The PDK used here is ASAP7 with modified .lib files: the timing, capacitance and power values were changed, while the .lef, .gds and wire RC files are unchanged. All results below are for the modified .lib, and differ from what the original PDK gives.

## config.mk

```make
export PLATFORM = asap7
export DESIGN_NAME = network_tx_stage
export DESIGN_NICKNAME = d
export VERILOG_FILES = /design/src/rtl/network_tx_stage.sv
export SDC_FILE = /design/constraint.sdc
export NUM_CORES = 1
export LEC_CHECK = 0
export ABC_AREA = 1
export BUFFER_PORTS_ARGS = -buffer_cell BUFx2_ASAP7_75t_R
export CORE_AREA = 1 1 20 20.2
export CORNER = TC
export CTS_BUF_LIST = BUFx8_ASAP7_75t_R
export CTS_CLUSTER_SIZE = 25
export DETAILED_ROUTE_END_ITERATION = 6
export DIE_AREA = 0 0 21 21.2
export HOLD_SLACK_MARGIN = 15.0
export MAX_ROUTING_LAYER = M5
export PLACE_DENSITY_LB_ADDON = 0.12
export SLEW_MARGIN = 20
export SYNTH_ARGS = -nofsm -noshare
export SYNTH_HDL_FRONTEND = slang
export SYNTH_SLANG_ARGS = --single-unit
export TC_NLDM_LIB_FILES = /design/modified/asap7sc7p5t_AO_RVT_TT_nldm_211120.lib /design/modified/asap7sc7p5t_INVBUF_RVT_TT_nldm_220122.lib /design/modified/asap7sc7p5t_OA_RVT_TT_nldm_211120.lib /design/modified/asap7sc7p5t_SIMPLE_RVT_TT_nldm_211120.lib /design/modified/asap7sc7p5t_SEQ_RVT_TT_nldm_220123.lib
```

## constraint.sdc

```tcl
# times in ps, capacitances in fF
create_clock -name clk -period 2200 [get_ports clk]
set_input_delay 440 -clock clk [delete_from_list [all_inputs] [get_ports clk]]
set_output_delay 440 -clock clk [all_outputs]
set_load 1 [all_outputs]
```

## src/rtl/network_tx_stage.sv

```systemverilog
// Queues data-plus-tag words from the output stage and sends each one as a
// frame of flits on a valid/ready link. Each frame ends with an XOR parity flit.
//
// state  | meaning
// -------+----------------------------------------------------------
// IDLE   | no frame in flight; the head word is loaded once one is queued
// SEND   | data flits go out LSB first from the shift register
// PARITY | the parity flit is presented with link_last_out high
module network_tx_stage #(
    parameter int data_size  = 32,
    parameter int tag_size   = 8,
    parameter int flit_width = 8,
    parameter int fifo_depth = 4
) (
    input  logic                            clk,
    input  logic                            reset,
    input  logic                            network_data_ready_in,
    input  logic [data_size+tag_size-1:0]   ndt_in,
    input  logic                            link_ready_in,
    output logic                            link_valid_out,
    output logic [flit_width-1:0]           link_data_out,
    output logic                            link_last_out,
    output logic [$clog2(fifo_depth):0]     fifo_count_out,
    output logic                            overflow_out,
    output logic                            busy_out
);
    localparam int WORD_W    = data_size + tag_size;
    localparam int NUM_FLITS = WORD_W / flit_width;
    localparam int PTR_W     = $clog2(fifo_depth);
    localparam int CNT_W     = PTR_W + 1;
    localparam int IDX_W     = $clog2(NUM_FLITS + 1);
    localparam logic [IDX_W-1:0] LAST_IDX = IDX_W'(NUM_FLITS - 1);
    localparam logic [CNT_W-1:0] DEPTH    = CNT_W'(fifo_depth);

    typedef enum logic [1:0] {IDLE, SEND, PARITY} state_t;

    state_t                  state_q, state_d;
    logic [WORD_W-1:0]       shift_q, shift_d;
    logic [flit_width-1:0]   parity_q, parity_d;
    logic [IDX_W-1:0]        idx_q, idx_d;
    logic [WORD_W-1:0]       mem_q [fifo_depth];
    logic [WORD_W-1:0]       mem_d [fifo_depth];
    logic [PTR_W-1:0]        wr_ptr_q, wr_ptr_d;
    logic [PTR_W-1:0]        rd_ptr_q, rd_ptr_d;
    logic [CNT_W-1:0]        count_q, count_d;
    logic                    overflow_q, overflow_d;
    logic                    pop;
    logic                    push_ok;

    // Serializer next state; a pop happens whenever a word is loaded into the shift register.
    always_comb begin
        state_d  = state_q;
        shift_d  = shift_q;
        parity_d = parity_q;
        idx_d    = idx_q;
        pop      = 1'b0;
        case (state_q)
            IDLE: begin
                if (count_q != '0) begin
                    pop      = 1'b1;
                    shift_d  = mem_q[rd_ptr_q];
                    parity_d = '0;
                    idx_d    = '0;
                    state_d  = SEND;
                end
            end
            SEND: begin
                if (link_ready_in) begin
                    parity_d = parity_q ^ shift_q[flit_width-1:0];
                    shift_d  = shift_q >> flit_width;
                    idx_d    = idx_q + 1'b1;
                    if (idx_q == LAST_IDX) begin
                        state_d = PARITY;
                    end
                end
            end
            PARITY: begin
                if (link_ready_in) begin
                    if (count_q != '0) begin
                        // Chain straight into the next frame with no idle cycle.
                        pop      = 1'b1;
                        shift_d  = mem_q[rd_ptr_q];
                        parity_d = '0;
                        idx_d    = '0;
                        state_d  = SEND;
                    end else begin
                        state_d = IDLE;
                    end
                end
            end
            default: state_d = IDLE;
        endcase
    end

    // FIFO bookkeeping; a push into a full FIFO still succeeds when a pop frees a slot on the same edge.
    always_comb begin
        mem_d      = mem_q;
        push_ok    = network_data_ready_in && ((count_q < DEPTH) || pop);
        overflow_d = overflow_q || (network_data_ready_in && !push_ok);
        if (push_ok) begin
            mem_d[wr_ptr_q] = ndt_in;
        end
        wr_ptr_d = wr_ptr_q + PTR_W'(push_ok);
        rd_ptr_d = rd_ptr_q + PTR_W'(pop);
        count_d  = count_q + CNT_W'(push_ok) - CNT_W'(pop);
    end

    // State and storage registers.
    always_ff @(posedge clk or posedge reset) begin
        if (reset) begin
            state_q    <= IDLE;
            shift_q    <= '0;
            parity_q   <= '0;
            idx_q      <= '0;
            mem_q      <= '{default: '0};
            wr_ptr_q   <= '0;
            rd_ptr_q   <= '0;
            count_q    <= '0;
            overflow_q <= 1'b0;
        end else begin
            state_q    <= state_d;
            shift_q    <= shift_d;
            parity_q   <= parity_d;
            idx_q      <= idx_d;
            mem_q      <= mem_d;
            wr_ptr_q   <= wr_ptr_d;
            rd_ptr_q   <= rd_ptr_d;
            count_q    <= count_d;
            overflow_q <= overflow_d;
        end
    end

    // Outputs decoded only from registered state, so a stall holds them steady.
    always_comb begin
        link_valid_out = (state_q != IDLE);
        busy_out       = (state_q != IDLE);
        link_last_out  = (state_q == PARITY);
        fifo_count_out = count_q;
        overflow_out   = overflow_q;
        case (state_q)
            SEND:    link_data_out = shift_q[flit_width-1:0];
            PARITY:  link_data_out = parity_q;
            default: link_data_out = '0;
        endcase
    end

endmodule
```

## asap7_excerpts/config.mk

```make
# Excerpt of asap7/config.mk
# The design's config.mk overrides what is set with ?=.
export DONT_USE_CELLS          = *x1p*_ASAP7* *xp*_ASAP7*
export DONT_USE_CELLS          += SDF* ICG*
export IO_PLACER_H             ?= M4
export IO_PLACER_V             ?= M5
export MIN_ROUTING_LAYER       ?= M2
export MIN_CLK_ROUTING_LAYER   ?= M4
export MAX_ROUTING_LAYER       ?= M7
```

## asap7_excerpts/tech.lef

```lef
# Excerpt of asap7/lef/asap7_tech_1x_201209.lef
LAYER M2
  TYPE ROUTING ;
  DIRECTION HORIZONTAL ;
  WIDTH 0.018 ;
  PITCH 0.045 0.036 ;
END M2
LAYER M3
  TYPE ROUTING ;
  DIRECTION VERTICAL ;
  PITCH 0.036 ;
  WIDTH 0.018 ;
END M3
LAYER M4
  TYPE ROUTING ;
  DIRECTION HORIZONTAL ;
  PITCH 0.048 ;
  WIDTH 0.024 ;
END M4
LAYER M5
  TYPE ROUTING ;
  DIRECTION VERTICAL ;
  PITCH 0.048 ;
  WIDTH 0.024 ;
END M5
LAYER M6
  TYPE ROUTING ;
  DIRECTION HORIZONTAL ;
  PITCH 0.064 ;
  WIDTH 0.032 ;
END M6
LAYER M7
  TYPE ROUTING ;
  DIRECTION VERTICAL ;
  PITCH 0.064 ;
  WIDTH 0.032 ;
  TYPE ROUTING ;
  DIRECTION VERTICAL ;
END M7
# Excerpt of asap7/lef/asap7sc7p5t_28_R_1x_220121a.lef
SITE asap7sc7p5t
  CLASS CORE ;
  SIZE 0.054 BY 0.270 ;
END asap7sc7p5t
```

## asap7_excerpts/setRC.tcl

```tcl
# Excerpt of asap7/setRC.tcl
# kohm/um and fF/um, for estimates until the routed wires are extracted.
set_layer_rc -layer M2 -resistance 4.62311E-02 -capacitance 1.84542E-01
set_layer_rc -layer M3 -resistance 3.63251E-02 -capacitance 1.53955E-01
set_layer_rc -layer M4 -resistance 2.03083E-02 -capacitance 1.89434E-01
set_layer_rc -layer M5 -resistance 1.93005E-02 -capacitance 1.71593E-01
set_layer_rc -layer M6 -resistance 1.18619E-02 -capacitance 1.76146E-01
set_layer_rc -layer M7 -resistance 1.25311E-02 -capacitance 1.47030E-01
set_wire_rc -signal -resistance 3.23151E-02 -capacitance 1.73323E-01
set_wire_rc -clock -resistance 5.13971E-02 -capacitance 1.44549E-01
```

## asap7_excerpts/modified/cells.lib

```liberty
/* modified .lib (not the original values) */
/* Excerpt of the modified library that the flow read. It holds, for a selection of cell families,
   the type with the most total area after synthesis of run 1. It also covers part of the worst
   setup path after synthesis of run 1. Some of that path's arcs have their delay table, with only
   the index points near the path's slews and loads. Where several tables fit an arc's edges, the
   slowest sets its delay; tables that set no delay on this path are left out. Further tables are
   examples, with their first few index points only. All files have the units and conditions of the
   first. Other cells, attributes and tables are omitted. */
/* /design/modified/asap7sc7p5t_AO_RVT_TT_nldm_211120.lib (modified) */
library (asap7sc7p5t_AO_RVT_TT_nldm_211120) {
  delay_model : table_lookup;
  capacitive_load_unit (1,ff);
  leakage_power_unit : "1pW";
  time_unit : "1ps";
  voltage_unit : "1V";
  nom_voltage : 0.7;
  lu_table_template (delay_template_7x7_x1) {
    variable_1 : input_net_transition;
    variable_2 : total_output_net_capacitance;
  }
  cell (AO22x1_ASAP7_75t_R) {
    area : 0.13122;
    leakage_power () {
      value : 84.4497;
    }
    pin (Y) {
      direction : output;
      function : "(A1 * A2) + (B1 * B2)";
      max_capacitance : 46.08;
      timing () {
        related_pin : "A1";
        timing_sense : positive_unate;
        timing_type : combinational;
        cell_rise (delay_template_7x7_x1) {
          index_1 ("5, 10");
          index_2 ("0.72, 1.44");
          values ( \
            "24.668, 28.8805", \
            "26.0577, 30.2671" \
          );
        }
      }
    }
    pin (A1) {
      direction : input;
      capacitance : 0.384485;
    }
    pin (A2) {
      direction : input;
      capacitance : 0.420833;
    }
    pin (B1) {
      direction : input;
      capacitance : 0.40884;
    }
    pin (B2) {
      direction : input;
      capacitance : 0.436145;
    }
  }
}
/* /design/modified/asap7sc7p5t_INVBUF_RVT_TT_nldm_220122.lib (modified) */
library (asap7sc7p5t_INVBUF_RVT_TT_nldm_211120) {
  lu_table_template (delay_template_7x7_x1) {
    variable_1 : input_net_transition;
    variable_2 : total_output_net_capacitance;
  }
  cell (BUFx2_ASAP7_75t_R) {
    area : 0.0729;
    leakage_power () {
      value : 91.4054;
    }
    pin (Y) {
      direction : output;
      function : "A";
      max_capacitance : 92.16;
      timing () {
        related_pin : "A";
        timing_sense : positive_unate;
        timing_type : combinational;
        cell_fall (delay_template_7x7_x1) {
          index_1 ("20, 40, 80");
          index_2 ("11.52, 23.04");
          values ( \
            "46.8117, 67.9352", \
            "54.2342, 75.2637", \
            "64.8742, 86.086" \
          );
        }
      }
    }
    pin (A) {
      direction : input;
      capacitance : 0.59305;
    }
  }
  cell (INVx1_ASAP7_75t_R) {
    area : 0.04374;
    leakage_power () {
      value : 29.6721;
    }
    pin (Y) {
      direction : output;
      function : "!A";
      max_capacitance : 46.08;
      timing () {
        related_pin : "A";
        timing_sense : negative_unate;
        timing_type : combinational;
        cell_rise (delay_template_7x7_x1) {
          index_1 ("5, 10, 20");
          index_2 ("0.72, 1.44");
          values ( \
            "8.08137, 11.5143", \
            "10.1783, 13.5906", \
            "13.564, 17.8643" \
          );
        }
      }
    }
    pin (A) {
      direction : input;
      capacitance : 0.669522;
    }
  }
}
/* /design/modified/asap7sc7p5t_OA_RVT_TT_nldm_211120.lib (modified) */
library (asap7sc7p5t_OA_RVT_TT_nldm_211120) {
  lu_table_template (delay_template_7x7_x1) {
    variable_1 : input_net_transition;
    variable_2 : total_output_net_capacitance;
  }
  power_lut_template (power_template_7x7_x1) {
    variable_1 : input_transition_time;
    variable_2 : total_output_net_capacitance;
  }
  cell (OAI21x1_ASAP7_75t_R) {
    area : 0.11664;
    leakage_power () {
      value : 152.693;
    }
    pin (Y) {
      direction : output;
      function : "(!A1 * !A2) + (!B)";
      max_capacitance : 46.08;
      timing () {
        related_pin : "A2";
        timing_sense : negative_unate;
        timing_type : combinational;
        cell_rise (delay_template_7x7_x1) {
          index_1 ("5, 10");
          index_2 ("2.88, 5.76, 11.52");
          values ( \
            "14.4734, 23.0628, 40.2287", \
            "15.5411, 24.153, 41.315" \
          );
        }
      }
      internal_power () {
        related_pin : "B";
        when : "(!A1 * A2)";
        rise_power (power_template_7x7_x1) {
          index_1 ("5, 10");
          index_2 ("0.72, 1.44, 2.88");
          values ( \
            "0.448821, 0.453642, 0.461388", \
            "0.435748, 0.444478, 0.447652" \
          );
        }
      }
    }
    pin (A1) {
      direction : input;
      capacitance : 1.435;
    }
    pin (A2) {
      direction : input;
      capacitance : 1.22872;
    }
    pin (B) {
      direction : input;
      capacitance : 1.61339;
    }
  }
}
/* /design/modified/asap7sc7p5t_SIMPLE_RVT_TT_nldm_211120.lib (modified) */
library (asap7sc7p5t_SIMPLE_RVT_TT_nldm_211120) {
  lu_table_template (delay_template_7x7_x1) {
    variable_1 : input_net_transition;
    variable_2 : total_output_net_capacitance;
  }
  power_lut_template (power_template_7x7_x1) {
    variable_1 : input_transition_time;
    variable_2 : total_output_net_capacitance;
  }
  cell (AND2x2_ASAP7_75t_R) {
    area : 0.08748;
    pin (Y) {
      direction : output;
      function : "(A * B)";
      max_capacitance : 92.16;
      timing () {
        related_pin : "B";
        timing_sense : positive_unate;
        timing_type : combinational;
        cell_fall (delay_template_7x7_x1) {
          index_1 ("20, 40, 80");
          index_2 ("1.44, 2.88");
          values ( \
            "17.3045, 19.4994", \
            "21.8911, 24.1622", \
            "28.3514, 30.7709" \
          );
        }
      }
    }
    pin (A) {
      direction : input;
      capacitance : 0.608991;
    }
    pin (B) {
      direction : input;
      capacitance : 0.663166;
    }
  }
  cell (AND3x1_ASAP7_75t_R) {
    area : 0.08748;
    leakage_power () {
      value : 111.844;
    }
    pin (Y) {
      direction : output;
      function : "(A * B * C)";
      max_capacitance : 46.08;
    }
    pin (A) {
      direction : input;
      capacitance : 0.743091;
    }
    pin (B) {
      direction : input;
      capacitance : 0.696799;
    }
    pin (C) {
      direction : input;
      capacitance : 0.695885;
    }
  }
  cell (FAx1_ASAP7_75t_R) {
    area : 0.20412;
    leakage_power () {
      value : 199.458;
    }
    pin (CON) {
      direction : output;
      function : "(!A * !B) + (!A * !CI) + (!B * !CI)";
      max_capacitance : 46.08;
      timing () {
        related_pin : "B";
        timing_sense : negative_unate;
        timing_type : combinational;
        when : "(!A * CI)";
        cell_rise (delay_template_7x7_x1) {
          index_1 ("5, 10, 20");
          index_2 ("0.72, 1.44, 2.88");
          values ( \
            "23.6315, 30.2433, 43.1703", \
            "25.1168, 31.7654, 44.785", \
            "28.6952, 35.4063, 48.4336" \
          );
        }
      }
    }
    pin (SN) {
      direction : output;
      function : "(A * B * !CI) + (A * !B * CI) + (!A * B * CI) + (!A * !B * !CI)";
      max_capacitance : 46.08;
    }
    pin (A) {
      direction : input;
      capacitance : 1.66253;
    }
    pin (B) {
      direction : input;
      capacitance : 1.81701;
    }
    pin (CI) {
      direction : input;
      capacitance : 1.35996;
    }
  }
  cell (NAND2x2_ASAP7_75t_R) {
    area : 0.1458;
    leakage_power () {
      value : 105.833;
    }
    pin (Y) {
      direction : output;
      function : "(!A) + (!B)";
      max_capacitance : 92.16;
      timing () {
        related_pin : "A";
        timing_sense : negative_unate;
        timing_type : combinational;
        cell_rise (delay_template_7x7_x1) {
          index_1 ("5, 10");
          index_2 ("1.44, 2.88");
          values ( \
            "8.04024, 10.4084", \
            "9.36117, 11.697" \
          );
        }
      }
      internal_power () {
        related_pin : "B";
        rise_power (power_template_7x7_x1) {
          index_1 ("5, 10");
          index_2 ("1.44, 2.88");
          values ( \
            "0.306801, 0.318572", \
            "0.294592, 0.305504" \
          );
        }
      }
    }
    pin (A) {
      direction : input;
      capacitance : 2.2488;
    }
    pin (B) {
      direction : input;
      capacitance : 2.38624;
    }
  }
  cell (NOR2x1_ASAP7_75t_R) {
    area : 0.08748;
    leakage_power () {
      value : 41.852;
    }
    pin (Y) {
      direction : output;
      function : "(!A * !B)";
      max_capacitance : 46.08;
    }
    pin (A) {
      direction : input;
      capacitance : 1.13154;
    }
    pin (B) {
      direction : input;
      capacitance : 1.14941;
    }
  }
  cell (NOR2x2_ASAP7_75t_R) {
    area : 0.1458;
    pin (Y) {
      direction : output;
      function : "(!A * !B)";
      max_capacitance : 92.16;
      timing () {
        related_pin : "A";
        timing_sense : negative_unate;
        timing_type : combinational;
        cell_fall (delay_template_7x7_x1) {
          index_1 ("20, 40");
          index_2 ("5.76, 11.52, 23.04");
          values ( \
            "16.587, 23.9588, 38.5272", \
            "21.8352, 29.4774, 44.3414" \
          );
        }
      }
    }
    pin (A) {
      direction : input;
      capacitance : 2.18179;
    }
    pin (B) {
      direction : input;
      capacitance : 2.31744;
    }
  }
  cell (OR4x1_ASAP7_75t_R) {
    area : 0.10206;
    leakage_power () {
      value : 77.2794;
    }
    pin (Y) {
      direction : output;
      function : "(A) + (B) + (C) + (D)";
      max_capacitance : 46.08;
      timing () {
        related_pin : "A";
        timing_sense : positive_unate;
        timing_type : combinational;
        cell_rise (delay_template_7x7_x1) {
          index_1 ("5, 10, 20");
          index_2 ("0.72, 1.44, 2.88");
          values ( \
            "8.63776, 10.5998, 14.3265", \
            "9.7225, 11.6753, 15.4054", \
            "11.588, 13.542, 17.277" \
          );
        }
      }
    }
    pin (A) {
      direction : input;
      capacitance : 0.769066;
    }
    pin (B) {
      direction : input;
      capacitance : 0.711893;
    }
    pin (C) {
      direction : input;
      capacitance : 0.706632;
    }
    pin (D) {
      direction : input;
      capacitance : 0.731729;
    }
  }
  cell (TIEHIx1_ASAP7_75t_R) {
    area : 0.04374;
    leakage_power () {
      value : 0.929443;
    }
    pin (H) {
      direction : output;
      function : "1";
    }
  }
  cell (XOR2x2_ASAP7_75t_R) {
    area : 0.16038;
    leakage_power () {
      value : 186.65;
    }
    pin (Y) {
      direction : output;
      function : "(A * !B) + (!A * B)";
      max_capacitance : 92.16;
      timing () {
        related_pin : "A";
        timing_sense : positive_unate;
        timing_type : combinational;
        when : "!B";
        cell_rise (delay_template_7x7_x1) {
          index_1 ("5, 10, 20");
          index_2 ("1.44, 2.88, 5.76");
          values ( \
            "14.7823, 17.2893, 21.5859", \
            "15.5564, 18.0617, 22.3582", \
            "16.9918, 19.4854, 23.7669" \
          );
        }
      }
    }
    pin (A) {
      direction : input;
      capacitance : 0.828753;
    }
    pin (B) {
      direction : input;
      capacitance : 0.874828;
    }
  }
}
/* /design/modified/asap7sc7p5t_SEQ_RVT_TT_nldm_220123.lib (modified) */
library (asap7sc7p5t_SEQ_RVT_TT_nldm_220123) {
  lu_table_template (delay_template_7x7) {
    variable_1 : input_net_transition;
    variable_2 : total_output_net_capacitance;
  }
  power_lut_template (passive_power_template_7x1) {
    variable_1 : input_transition_time;
  }
  cell (DFFASRHQNx1_ASAP7_75t_R) {
    area : 0.37908;
    leakage_power () {
      value : 248.157;
    }
    pin (QN) {
      direction : output;
      function : "IQN";
      max_capacitance : 46.08;
      timing () {
        related_pin : "CLK";
        timing_sense : non_unate;
        timing_type : rising_edge;
        cell_rise (delay_template_7x7) {
          index_1 ("5, 10, 20");
          index_2 ("0.72, 1.44, 2.88");
          values ( \
            "42.5674, 46.8723, 53.9513", \
            "43.9989, 48.3023, 55.3862", \
            "46.7839, 51.1017, 58.1779" \
          );
        }
      }
    }
    pin (CLK) {
      direction : input;
      capacitance : 0.444383;
      internal_power () {
        when : "(!D * !RESETN * !SETN * !QN)";
        rise_power (passive_power_template_7x1) {
          index_1 ("5, 10, 20");
          values ( \
            "0.221622, 0.21921, 0.215159" \
          );
        }
      }
    }
    pin (D) {
      direction : input;
      capacitance : 0.539212;
    }
    pin (RESETN) {
      direction : input;
      capacitance : 0.710198;
    }
    pin (SETN) {
      direction : input;
      capacitance : 1.03627;
    }
    ff (IQN,IQNN) {
      clear : "!SETN";
      clocked_on : "CLK";
      next_state : "!D";
      preset : "!RESETN";
    }
  }
}
```

(results with the modified .lib)
**The excerpt's cells in the synthesized netlist of run 1**

Instances and area:

| cell | count | total area (sq um) |
|---|---|---|
| DFFASRHQNx1 | 221 | 83.777 |
| OAI21x1 | 268 | 31.260 |
| NAND2x2 | 161 | 23.474 |
| OR4x1 | 161 | 16.432 |
| INVx1 | 227 | 9.929 |
| BUFx2 | 92 | 6.707 |
| NOR2x1 | 65 | 5.686 |
| AND3x1 | 34 | 2.974 |
| XOR2x2 | 13 | 2.085 |
| AO22x1 | 8 | 1.050 |
| AND2x2 | 9 | 0.787 |
| NOR2x2 | 2 | 0.292 |
| FAx1 | 1 | 0.204 |
| TIEHIx1 | 1 | 0.044 |
| types not in the excerpt (20) | 267 | 28.416 |
| all cells | 1530 | 213.116 |

**Slew, load and delay along the worst setup path after synthesis of run 1**

OpenSTA, ideal clock, no wires.

- Path type: input -> register
- Input arrival: 440.0 ps

Arc by arc:

| cell | timing arc | edge in and out | input slew (ps) | load (fF) | cell delay (ps) | arrival at the output (ps) |
|---|---|---|---|---|---|---|
| OAI21x1 | A2 to Y | fall to rise | 0.0 | 5.19 | 20.3 | 460.3 |
| NOR2x2 | A to Y | rise to fall | 40.0 | 8.42 | 25.4 | 485.6 |
| BUFx2 | A to Y | fall to fall | 30.2 | 12.25 | 51.9 | 537.6 |
| AND2x2 | B to Y | fall to fall | 50.5 | 1.82 | 24.2 | 561.8 |
| FAx1 | B to CON | fall to rise | 8.9 | 1.02 | 27.5 | 589.3 |
| MAJx2 | B to Y | rise to rise | 46.9 | 0.54 | 38.7 | 628.0 |

- Arrival: 628.0 ps
- Required time: 2183.3 ps
- Path slack: 1555.4 ps

(results with the modified .lib)
==> summary.txt, run 1 <==
Final layout
  – Area of the multi-input gates: 104.8 um2
  – P&R area growth vs syn: 7.040%
  – Share of layout cells above drive strength 1: 0.2029
  – Fillers: 1977
  – Final Net Count: 1769
  – Register area: 83.78 um2
  – Antenna cells: 0

Global routing
  – M2 Use GR: 0.2969
  – Largest net degree at the start of global routing: 162
  – Vias in the first global route: 13020
  – GRT Total Usage: 0.1549
  – GR Util M4: 0.01722
  – First-pass GRT wire length: 6.902 mm
  – M3 GRT Util: 0.2501
  – Grt peak-use layer: M2
  – Total gr overflow: 0

Clocking
  – Root Buffer: BUFx8
  – TritonCTS clock tree: built
  – Post-CTS Resized: 0
  – TritonCTS Buffers: 25
  – H-Tree Level Count: 1
  – Setup bufs post-CTS: 0
  – # clock sinks: 221
  – Later-pin clock latency in the skew report: 95 ps
  – CTS Hold Bufs: 0
  – Reg clk slew, reported paths: 18 ps
  – CTS max path bufs: 3

Worst setup path
  – CP peak stage delay: 71 ps
  – Critical Path AT: 389 ps
  – Kind of cell adding the most delay to the critical path: buffers and inverters
  – Critical path fanouts, max: 36
  – Crit-path slowest cell: BUFx3
  – Critical Path RT: 1760 ps
  – Crit-path cells: BUFx3 > INVx3 > NAND2x2 > INVx1 > AO22x1 > BUFx2
  – Worst setup EP type: output pin
  – Setup CP Type: flop to output pin
  – Buf/Inv on CP: 4
  – Startpoint Class: flop

Synth
  – Post-synth top area cell: DFFASRHQNx1
  – Post-synthesis xor/xnor area fraction: 0.01136
  – Syn Std Cell Area: 213.1 um2
  – Synth warnings: 1
  – Post-synth top area share: 0.3931
  – Seq/Total Area, Yosys: 0.3931
  – Main combinational cell family by area after synthesis: simple AND/OR/NAND/NOR gates
  – Post-synthesis sequential element count: 221
  – Main synth FF type: DFFASRHQNx1
  – Post-synthesis area per instance: 0.1393 um2
  – Count leader, synth: OAI21x1
  – Compound-Gate Fraction of Synth Area: 0.1725
  – Async S/R FF share, synth: 1.000
  – Simple-gate area share of the yosys netlist: 0.3062
  – Top post-synthesis cells by area: DFFASRHQNx1 (39%), OAI21x1 (15%), NAND2x2 (11%)
  – Gate Count Post-Synth: 1530
  – Post-synthesis adder-cell area fraction: 0.001574
  – Most common library cells after synthesis: OAI21x1 (268), INVx1 (227), DFFASRHQNx1 (221), NAND2x2 (161), OR4x1 (161)
  – Post-synthesis cell type count: 34

STA
  – Least-Margin Pin Slew: 319.5 ps
  – Clock skew: 6.405 ps
  – Post-Route Setup TNS: 0 ps
  – Hold Violations, Final: 0
  – Final worst-path cycle share: 0.3769
  – Final count of pins violating max slew: 0
  – RSZ-0062 raised after global routing: false
  – Fmax: 1206 MHz
  – # setup viols final: 0
  – Relative slew slack: 0.001641
  – Min Clock Period, post-route: 829.2 ps

Detailed routing
  – Post-route ant nets: 0
  – Vias after detailed routing: 14000
  – M3 wire length: 2.197 mm
  – Iteration-0 DRC count of the detailed router: 357
  – Drt pass-1 iters: 4
  – Via-to-Cell Ratio: 7.469
  – Avg WL per Cell: 2.282 um
  – Post-route DRC: 0
  – Total Wirelength: 4.278 mm
  – WL M4: 412 um
  – DRT M2 WL: 1.597 mm

Floorplan
  – Die Span X: 21 um
  – Die height: 21.20 um
  – Io pins: 59
  – Full die area: 445.2 um2
  – Initial core utilization: 0.5949
  – # rows: 70
  – Core ar.: 358.2 um2

Placement
  – GPL Wtd Cong: 0.5915
  – DP Wirelength: 2.511 mm
  – Port buffer count: 58

Power and ir drop
  – Worst VDD drop: 1302 uV
  – Pwr Density: 3334 nW/um2
  – Design Power: 0.0007605 W
  – Lkg Pwr: 114.8 nW

Run status
  – Status: completed

Run
  – Max-cap violations: 0

Min path
  – HP Class: flop to flop
## path summary, 6_finish.rpt
path                             start                to  slack, ps  cells after the start
setup / recovery            state_q[0]  link_data_out[2]       1371                      6
setup reg to reg            state_q[0]       parity_q[6]       1738                      6
hold / removal             shift_q[32]       shift_q[32]         48                      1
max in group asynchronous        reset       rd_ptr_q[1]       1491                      5
min in group asynchronous        reset       parity_q[3]        367                      2
hold reg to reg            shift_q[32]       shift_q[32]         48                      1
## layer usage
layer | share of wire | vias to the layer above
M7 | 0 | -
M6 | 0 | 0
M2 | 0.37 | 7918
M5 | 0.017 | 0
M4 | 0.096 | 69
M3 | 0.51 | 847
M1 | - | 5170
## power breakdown
part           leakage (nW)  switching, W  internal [W]  total [W]
clock network          5.35     0.0000410     0.0000588  0.0000998
registers              31.3     0.0000343      0.000150   0.000185
logic                  78.1      0.000316      0.000160   0.000476
total                   115      0.000391      0.000369   0.000760
## layout make-up
cell class,count,share of cell area
Multi-Input combinational cell,937,0.4593
Sequential cell,221,0.3672
Inverter,233,0.04602
Tie cell,221,0.04237
Timing Repair Buffer,85,0.04090
Clock buffer,33,0.02531
Tap cell,140,0.01790
Clock inverter,5,0.0009587
## layout by cell type (no fill, tap or decap), types with 5 or more instances in the layout
master	n
BUFx6f	5
NOR2x1	65
TIEHIx1	221
XOR2x2	13
INVx1	230
AND3x1	34
OA21x2	35
NAND3x1	8
AO22x1	8
AND2x2	9
NAND2x2	161
BUFx2	58
DFFASRHQNx1	221
OAI21x1	268
BUFx8	33
NAND2x1	71
OR3x1	84
OR4x1	161
BUFx3	11
AO21x1	10
## stage by stage
| step | cells | util | area [um2] | hold slack, ps | setup WS [ps] |
|---|---|---|---|---|---|
| CTS | 1871 | 0.6327 | 226.7 | 47.37 | 1365 |
| global placement | 1828 | 0.6117 | 219.1 | 46.75 | 1349 |
| finish | 1875 | 0.6368 | 228.1 | 47.69 | 1371 |
| detailed placement | 1833 | 0.6160 | 220.7 | 47.11 | 1406 |
| global route | 1875 | 0.6368 | 228.1 | 49.26 | 1347 |
| floorplan | 1750 | - | 222.7 | 45.04 | 1068 |
## state kept, by name (all words and copies together) (netlist names)
name	flops
state_q	2
idx_q	3
wr_ptr_q	2
fifo_count_out	3
parity_q	8
rd_ptr_q	2
shift_q	40
overflow_out	1
mem_q	160
## worst register-to-register path: stages (launching register included)
cell and delay [ps]:
DFFASRHQNx1 46, BUFx3 71, OAI21x1 46, NOR2x2 92, NOR2x2 31, BUFx3 92
AO21x1 75
## logic make-up (layout without fill, tap and decap cells)
logic type	count (synthesis)	in the layout
simple gates	599	599
buf+inv	371	356
compound gates	321	321
flops	221	221
xor+xnor	15	15
fa+ha+maj	2	2
other cells	1	221
No activity file was read; power rests on OpenSTA's default activity.
==> inputs of run 2 (changes only) <==
--- a/config.mk
+++ b/config.mk
@@ -7,12 +7,12 @@
 export LEC_CHECK = 0
 export ABC_AREA = 1
 export BUFFER_PORTS_ARGS = -buffer_cell BUFx2_ASAP7_75t_R
-export CORE_AREA = 1 1 20 20.2
+export CORE_AREA = 1 1 20.3 20.5
 export CORNER = TC
 export CTS_BUF_LIST = BUFx8_ASAP7_75t_R
 export CTS_CLUSTER_SIZE = 25
 export DETAILED_ROUTE_END_ITERATION = 6
-export DIE_AREA = 0 0 21 21.2
+export DIE_AREA = 0 0 21.3 21.5
 export HOLD_SLACK_MARGIN = 15.0
 export MAX_ROUTING_LAYER = M5
 export PLACE_DENSITY_LB_ADDON = 0.12
==> constraint.sdc (replaced) <==
# times in ps, capacitances in fF
create_clock -name clk -period 680 [get_ports clk]
set_input_delay 136 -clock clk [delete_from_list [all_inputs] [get_ports clk]]
set_output_delay 136 -clock clk [all_outputs]
set_load 1 [all_outputs]
(results with the modified .lib)
==> summary.txt, run 2 (synthesis gave the netlist of run 1 again) <==
Final layout
  – Max reg flops: 160 (unchanged)
  – Share of layout cells above drive strength 1: 0.2011 (-0.001732)
  – Regs by FF count: mem_q: 160 flops, shift_q: 40 flops, parity_q: 8 flops
  – Most common cell after layout, fill and taps aside: OAI21x1
  – Most frequent cells in the layout: OAI21x1 (268), INVx1 (237), DFFASRHQNx1 (221), TIEHIx1 (221)
  – P&R area growth vs syn: 6.287%
  – Biggest register: mem_q
  – Final Net Count: 1768 (-0.057%)
  – Antenna cells: 0 (unchanged)

Global routing
  – GRT Total Usage: 0.1485 (-0.006413)
  – First-pass GRT wire length: 6.793 mm (-1.6%)
  – Total gr overflow: 0 (unchanged)
  – Largest net degree at the start of global routing: 107 (-34%)
  – Vias in the first global route: 12920 (-0.77%)

Worst setup path
  – CP peak stage delay: 81 ps (+10 ps)
  – Critical Path RT: 544 ps (-1216 ps)
  – Crit-path cells: NAND2x2 > INVx1 > AO22x1 > BUFx2
  – Setup CP Type: flop to output pin
  – Critical Path AT: 392 ps (+3 ps)
  – Kind of cell adding the most delay to the critical path: buffers and inverters
  – Worst setup EP type: output pin
  – Startpoint Class: flop
  – Buf/Inv on CP: 2 (-2)
  – Crit-path slowest cell: DFFASRHQNx1
  – Critical path fanouts, max: 15 (-58%)

STA
  – Min Clock Period, post-route: 527.8 ps
  – Fmax: 1895 MHz
  – Relative slew slack: 0.2012 (+0.1996)
  – Hold Violations, Final: 0 (unchanged)
  – Min setup slack post-route: 152.2 ps (-1219 ps)
  – Final worst-path cycle share: 0.7762
  – # setup viols final: 0 (unchanged)
  – Post-Route Setup TNS: 0 ps (unchanged)
  – RSZ-0062 raised after global routing: false
  – Least-Margin Pin Slew: 255.6 ps (-63.86 ps)
  – Final count of pins violating max slew: 0 (unchanged)
  – Clock skew: 6.526 ps (+0.1203 ps)

Clocking
  – CTS max path bufs: 3 (unchanged)
  – # clock sinks: 221 (unchanged)
  – Later-pin clock latency in the skew report: 97 ps (about the same)
  – Root Buffer: BUFx8
  – TritonCTS Buffers: 27 (+8.0%)
  – Post-CTS Resized: 0 (unchanged)
  – Setup bufs post-CTS: 0 (unchanged)
  – Reg clk slew, reported paths: 17 ps (about the same)
  – TritonCTS clock tree: built
  – CTS Hold Bufs: 0 (unchanged)
  – H-Tree Level Count: 1 (unchanged)

Power and ir drop
  – Power share of the clock group: 0.131 (about the same)
  – Logic pwr share: 0.621 (-0.005)
  – Switching Power: 0.001267 W (+220%)
  – Sequential fraction of design power: 0.249 (+0.006)
  – P_int: 0.001154 W (+210%)
  – Pwr Density: 10690 nW/um2 (+220%)
  – Worst VDD drop: 3731 uV (+190%)
  – Lkg Pwr: 112.9 nW (-1.7%)
  – Switching share of power: 0.5233 (+0.008759)

Detailed routing
  – Total Wirelength: 4.277 mm (about the same)
  – Avg WL per Cell: 2.273 um (-0.40%)
  – Iteration-0 DRC count of the detailed router: 225 (-37%)
  – Drt pass-1 iters: 4 (unchanged)
  – Post-route DRC: 0 (unchanged)
  – Post-route ant nets: 0 (unchanged)
  – Vias after detailed routing: 14210 (+1.5%)
  – Via-to-Cell Ratio: 7.549 (+1.1%)

Floorplan
  – Initial core utilization: 0.5783 (-0.01662)
  – Die Span X: 21.30 um (+1.4%)
  – Io pins: 59 (unchanged)
  – # rows: 71 (+1.4%)
  – Full die area: 458.0 um2 (+2.9%)
  – Die height: 21.50 um (+1.4%)
  – Core ar.: 368.5 um2 (+2.9%)

Run status
  – Status: completed

Placement
  – GPL Wtd Cong: 0.5808 (-1.8%)
  – Worst Setup Slack post-DPL: 180.4 ps (-1226 ps)
  – Port buffer count: 58 (unchanged)
  – DP Wirelength: 2.499 mm (-0.49%)

Min path
  – HP Class: flop to flop

Run
  – Max-cap violations: 0 (unchanged)
run 2: cell types whose count changed in the layout (fill, tap and decap cells not counted), sizes merged:
cell,delta
INV,+11
BUF,-6
run 2: worst register-to-register path, stage by stage, from the launching register on:
cell and delay, ps:
DFFASRHQNx1 56, BUFx3 71, OAI21x1 49, NOR2x2 48, NOR2x2 83, INVx2 101, NAND2x1 21, OAI21x1 8
run 2: cell type report:
cell class | instances | area [um2]
fill | 2057 | 142.0
multi-input combinational | 937 | 104.8
sequential | 221 | 83.78
inverter | 233 | 10.53
tie | 221 | 9.667
timing repair buffer | 82 | 7.611
clock buffer | 30 | 5.249
tap | 142 | 4.141
clock inverter | 16 | 0.7727
run 2: worst paths after layout:
| check | slack [ps] | endpoint | from | depth (start not counted) |
|---|---|---|---|---|
| worst max-delay path | 152 | link_data_out[4] | state_q[1] | 4 |
| worst min-delay path | 47 | shift_q[39] | shift_q[39] | 1 |
| worst max register to register | 226 | idx_q[1] | state_q[0] | 7 |
| worst min register to register | 47 | shift_q[39] | shift_q[39] | 1 |
| max in group asynchronous | 437 | mem_q[24] | reset | 3 |
| min in group asynchronous | 83 | parity_q[1] | reset | 2 |
run 2: power groups by stage:
stage	combinational, W	sequential, W	clock [W]
5_1_grt	0.00157	0.000610	0.000333
6_report	0.00150	0.000602	0.000316
4_1_cts	0.00149	0.000602	0.000319
2_1_floorplan	0.00146	0.000588	0
3_5_place_dp	0.00149	0.000609	0
3_3_place_gp	0.00148	0.000607	0
run 2: stage by stage:
stage / hold WS (ps) / power [W] / area (um2) / utilization / cells
5_1_grt: 49.72 / 0.002509 / 226.5 / 0.6147 / 1882
2_1_floorplan: 45.04 / 0.002051 / 222.8 / - / 1750
3_3_place_gp: 47.73 / 0.002086 / 220.1 / 0.5971 / 1835
3_5_place_dp: 48.21 / 0.002102 / 220.1 / 0.5971 / 1835
6_report: 47.16 / 0.002421 / 226.5 / 0.6147 / 1882
4_1_cts: 47.91 / 0.002415 / 226.1 / 0.6135 / 1881
run 2: routing by layer:
metal / global-route usage / vias up / routed length [um]
M1: - / 5173 / -
M2: 0.2764 / 8198 / 1611
M3: 0.2425 / 756 / 2210
M4: 0.01665 / 81 / 356
M5: 0.01865 / 0 / 100
M6: - / 0 / 0
M7: - / - / 0
==> inputs of run 3 (changes only) <==
--- a/config.mk
+++ b/config.mk
@@ -7,12 +7,12 @@
 export LEC_CHECK = 0
 export ABC_AREA = 1
 export BUFFER_PORTS_ARGS = -buffer_cell BUFx2_ASAP7_75t_R
-export CORE_AREA = 1 1 20.3 20.5
+export CORE_AREA = 1 1 20 20.2
 export CORNER = TC
 export CTS_BUF_LIST = BUFx8_ASAP7_75t_R
 export CTS_CLUSTER_SIZE = 25
 export DETAILED_ROUTE_END_ITERATION = 6
-export DIE_AREA = 0 0 21.3 21.5
+export DIE_AREA = 0 0 21 21.2
 export HOLD_SLACK_MARGIN = 15.0
 export MAX_ROUTING_LAYER = M5
 export PLACE_DENSITY_LB_ADDON = 0.12
==> constraint.sdc (replaced) <==
# times in ps, capacitances in fF
create_clock -name clk -period 550 [get_ports clk]
set_input_delay 110 -clock clk [delete_from_list [all_inputs] [get_ports clk]]
set_output_delay 110 -clock clk [all_outputs]
set_load 1 [all_outputs]
(results with the modified .lib)
==> summary.txt, run 3 (synthesis gave the netlist of run 1 again) <==
Worst setup path
  – Startpoint Class: flop
  – CP peak stage delay: 71 ps (-10 ps)
  – Crit-path cells: BUFx3 > INVx3 > NAND2x2 > INVx1 > AO22x1 > BUFx2
  – Worst setup EP type: output pin
  – Critical path fanouts, max: 35 (+20)
  – Critical Path RT: 440 ps (-104 ps)
  – Critical Path AT: 389 ps (-2 ps)
  – Crit-path slowest cell: BUFx3
  – Setup CP Type: flop to output pin

Min path
  – HP Class: flop to flop

Detailed routing
  – Avg WL per Cell: 2.260 um (-0.57%)
  – Total Wirelength: 4.248 mm (-0.68%)
  – Post-route ant nets: 0 (unchanged)
  – Drt pass-1 iters: 4 (unchanged)
  – Iteration-0 DRC count of the detailed router: 388 (+72%)
  – M3 wire length: 2.171 mm (-1.8%)
  – Via-to-Cell Ratio: 7.422 (-1.7%)
  – WL M4: 430 um (+21%)
  – Vias after detailed routing: 13950 (-1.8%)
  – Post-route DRC: 0 (unchanged)
  – DRT M2 WL: 1.588 mm (-1.4%)

Floorplan
  – Initial core utilization: 0.5949 (+0.01662)
  – # rows: 70 (-1.4%)
  – Die Span X: 21 um (-1.4%)
  – Full die area: 445.2 um2 (-2.8%)
  – Core ar.: 358.2 um2 (-2.8%)
  – Io pins: 59 (unchanged)
  – Die height: 21.20 um (-1.4%)

STA
  – RSZ-0062 raised after global routing: false
  – Min Clock Period, post-route: 499.3 ps
  – Fmax: 2003 MHz
  – Hold Violations, Final: 0 (unchanged)
  – Final worst-path cycle share: 0.9079
  – Post-Route Setup TNS: 0 ps (unchanged)
  – Relative slew slack: 0.1992 (-0.001968)
  – # setup viols final: 0 (unchanged)
  – Least-Margin Pin Slew: 256.2 ps (+0.6298 ps)
  – Final count of pins violating max slew: 0 (unchanged)
  – Clock skew: 6.187 ps (-0.3390 ps)
  – Hold_ws: 47.66 ps (+0.5014 ps)

Run status
  – Status: completed

Clocking
  – # clock sinks: 221 (unchanged)
  – Post-CTS Resized: 0 (unchanged)
  – Setup bufs post-CTS: 0 (unchanged)
  – H-Tree Level Count: 1 (unchanged)
  – CTS max path bufs: 3 (unchanged)
  – CTS Hold Bufs: 0 (unchanged)
  – TritonCTS Buffers: 26 (-3.7%)
  – Root Buffer: BUFx8
  – Later-pin clock latency in the skew report: 96 ps (about the same)
  – TritonCTS clock tree: built
  – Reg clk slew, reported paths: 18 ps (about the same)

Final layout
  – Biggest register: mem_q
  – Max reg flops: 160 (unchanged)
  – Share of layout cells above drive strength 1: 0.2040 (+0.002874)
  – P&R area growth vs syn: 6.704%
  – Fin cells: 1880 (-0.11%)
  – Final Net Count: 1769 (+0.057%)
  – Register area: 83.78 um2 (unchanged)
  – Most frequent cells in the layout: OAI21x1 (268), INVx1 (232), DFFASRHQNx1 (221), TIEHIx1 (221)
  – Area of the multi-input gates: 104.8 um2 (unchanged)
  – Most common cell after layout, fill and taps aside: OAI21x1
  – Antenna cells: 0 (unchanged)
  – Regs by FF count: mem_q: 160 flops, shift_q: 40 flops, parity_q: 8 flops
  – Fillers: 1986 (-3.5%)

Power and ir drop
  – Worst VDD drop: 6057 uV (+62%)
  – Pwr Density: 13310 nW/um2 (+25%)
  – P_int: 0.001462 W (+27%)
  – Switching Power: 0.001566 W (+24%)
  – Sequential fraction of design power: 0.246 (-0.003)
  – Power share of the clock group: 0.135 (+0.004)
  – Lkg Pwr: 114.0 nW (+1.0%)
  – Switching share of power: 0.5171 (-0.006155)
  – Design Power: 0.003027 W (+25%)
  – Logic pwr share: 0.619 (-0.002)

Global routing
  – GRT Total Usage: 0.1529 (+0.004385)
  – First-pass GRT wire length: 6.828 mm (+0.52%)
  – Largest net degree at the start of global routing: 131 (+22%)
  – Total gr overflow: 0 (unchanged)
  – Vias in the first global route: 12800 (-0.94%)

Placement
  – Port buffer count: 58 (unchanged)
  – Placed Instances: 1834 (-0.054%)
  – DP Wirelength: 2.532 mm (+1.3%)
  – GPL Wtd Cong: 0.6053 (+4.2%)

Run
  – Max-cap violations: 0 (unchanged)
==> run 3: worst paths after layout <==
kind                              from               end  slack [ps]  cells after the start
min                        shift_q[36]       shift_q[36]          48                      1
max reg2reg                 state_q[0]       shift_q[29]         168                      7
min reg2reg                shift_q[36]       shift_q[36]          48                      1
max in group asynchronous        reset         mem_q[27]         338                      3
max                         state_q[0]  link_data_out[3]          51                      6
min in group asynchronous        reset        shift_q[1]          59                      2
==> run 3: power groups by stage <==
stage	Clock, W	Sequential, W	Combinational [W]
global placement	0	0.000751	0.00183
CTS	0.000411	0.000744	0.00185
global route	0.000428	0.000756	0.00196
detailed placement	0	0.000753	0.00185
finish	0.000410	0.000744	0.00187
floorplan	0	0.000727	0.00181
==> run 3: layout make-up <==
cell class              instances  share of cell area
flip-flops and latches        221              0.3684
inverters                     233             0.04629
repair buffers                 84             0.03629
tie cells                     221             0.04251
clock inverters                11            0.002436
clock buffers                  33             0.02539
well taps                     140             0.01795
multi-input cells             937              0.4607
==> run 3: per-stage QoR <==
step	worst slack [ps]	cell area (um2)	util
after floorplan	100.4	222.8	-
after global routing	32.97	227.4	0.6348
after global placement	135.1	220.2	0.6147
final	50.66	227.4	0.6348
after detailed placement	131.4	220.2	0.6147
after CTS	49.23	226.5	0.6324
==> run 3: routing by layer <==
metal | track usage | share of wire | up-vias
M4 | 0.02075 | 0.10 | 61
M1 | - | - | 5175
M5 | 0.01380 | 0.014 | 0
M2 | 0.2971 | 0.37 | 7938
M7 | - | 0 | -
M3 | 0.2419 | 0.51 | 780
M6 | - | 0 | 0
==> run 3: critical path: cells and delay by family (launching register included) <==
family / cells / cell delay (ps)
buffers and inverters: 4 / 172
DFF: 1 / 56
AOI/OAI and AO/OA: 1 / 49
and+or+nand+nor: 1 / 15
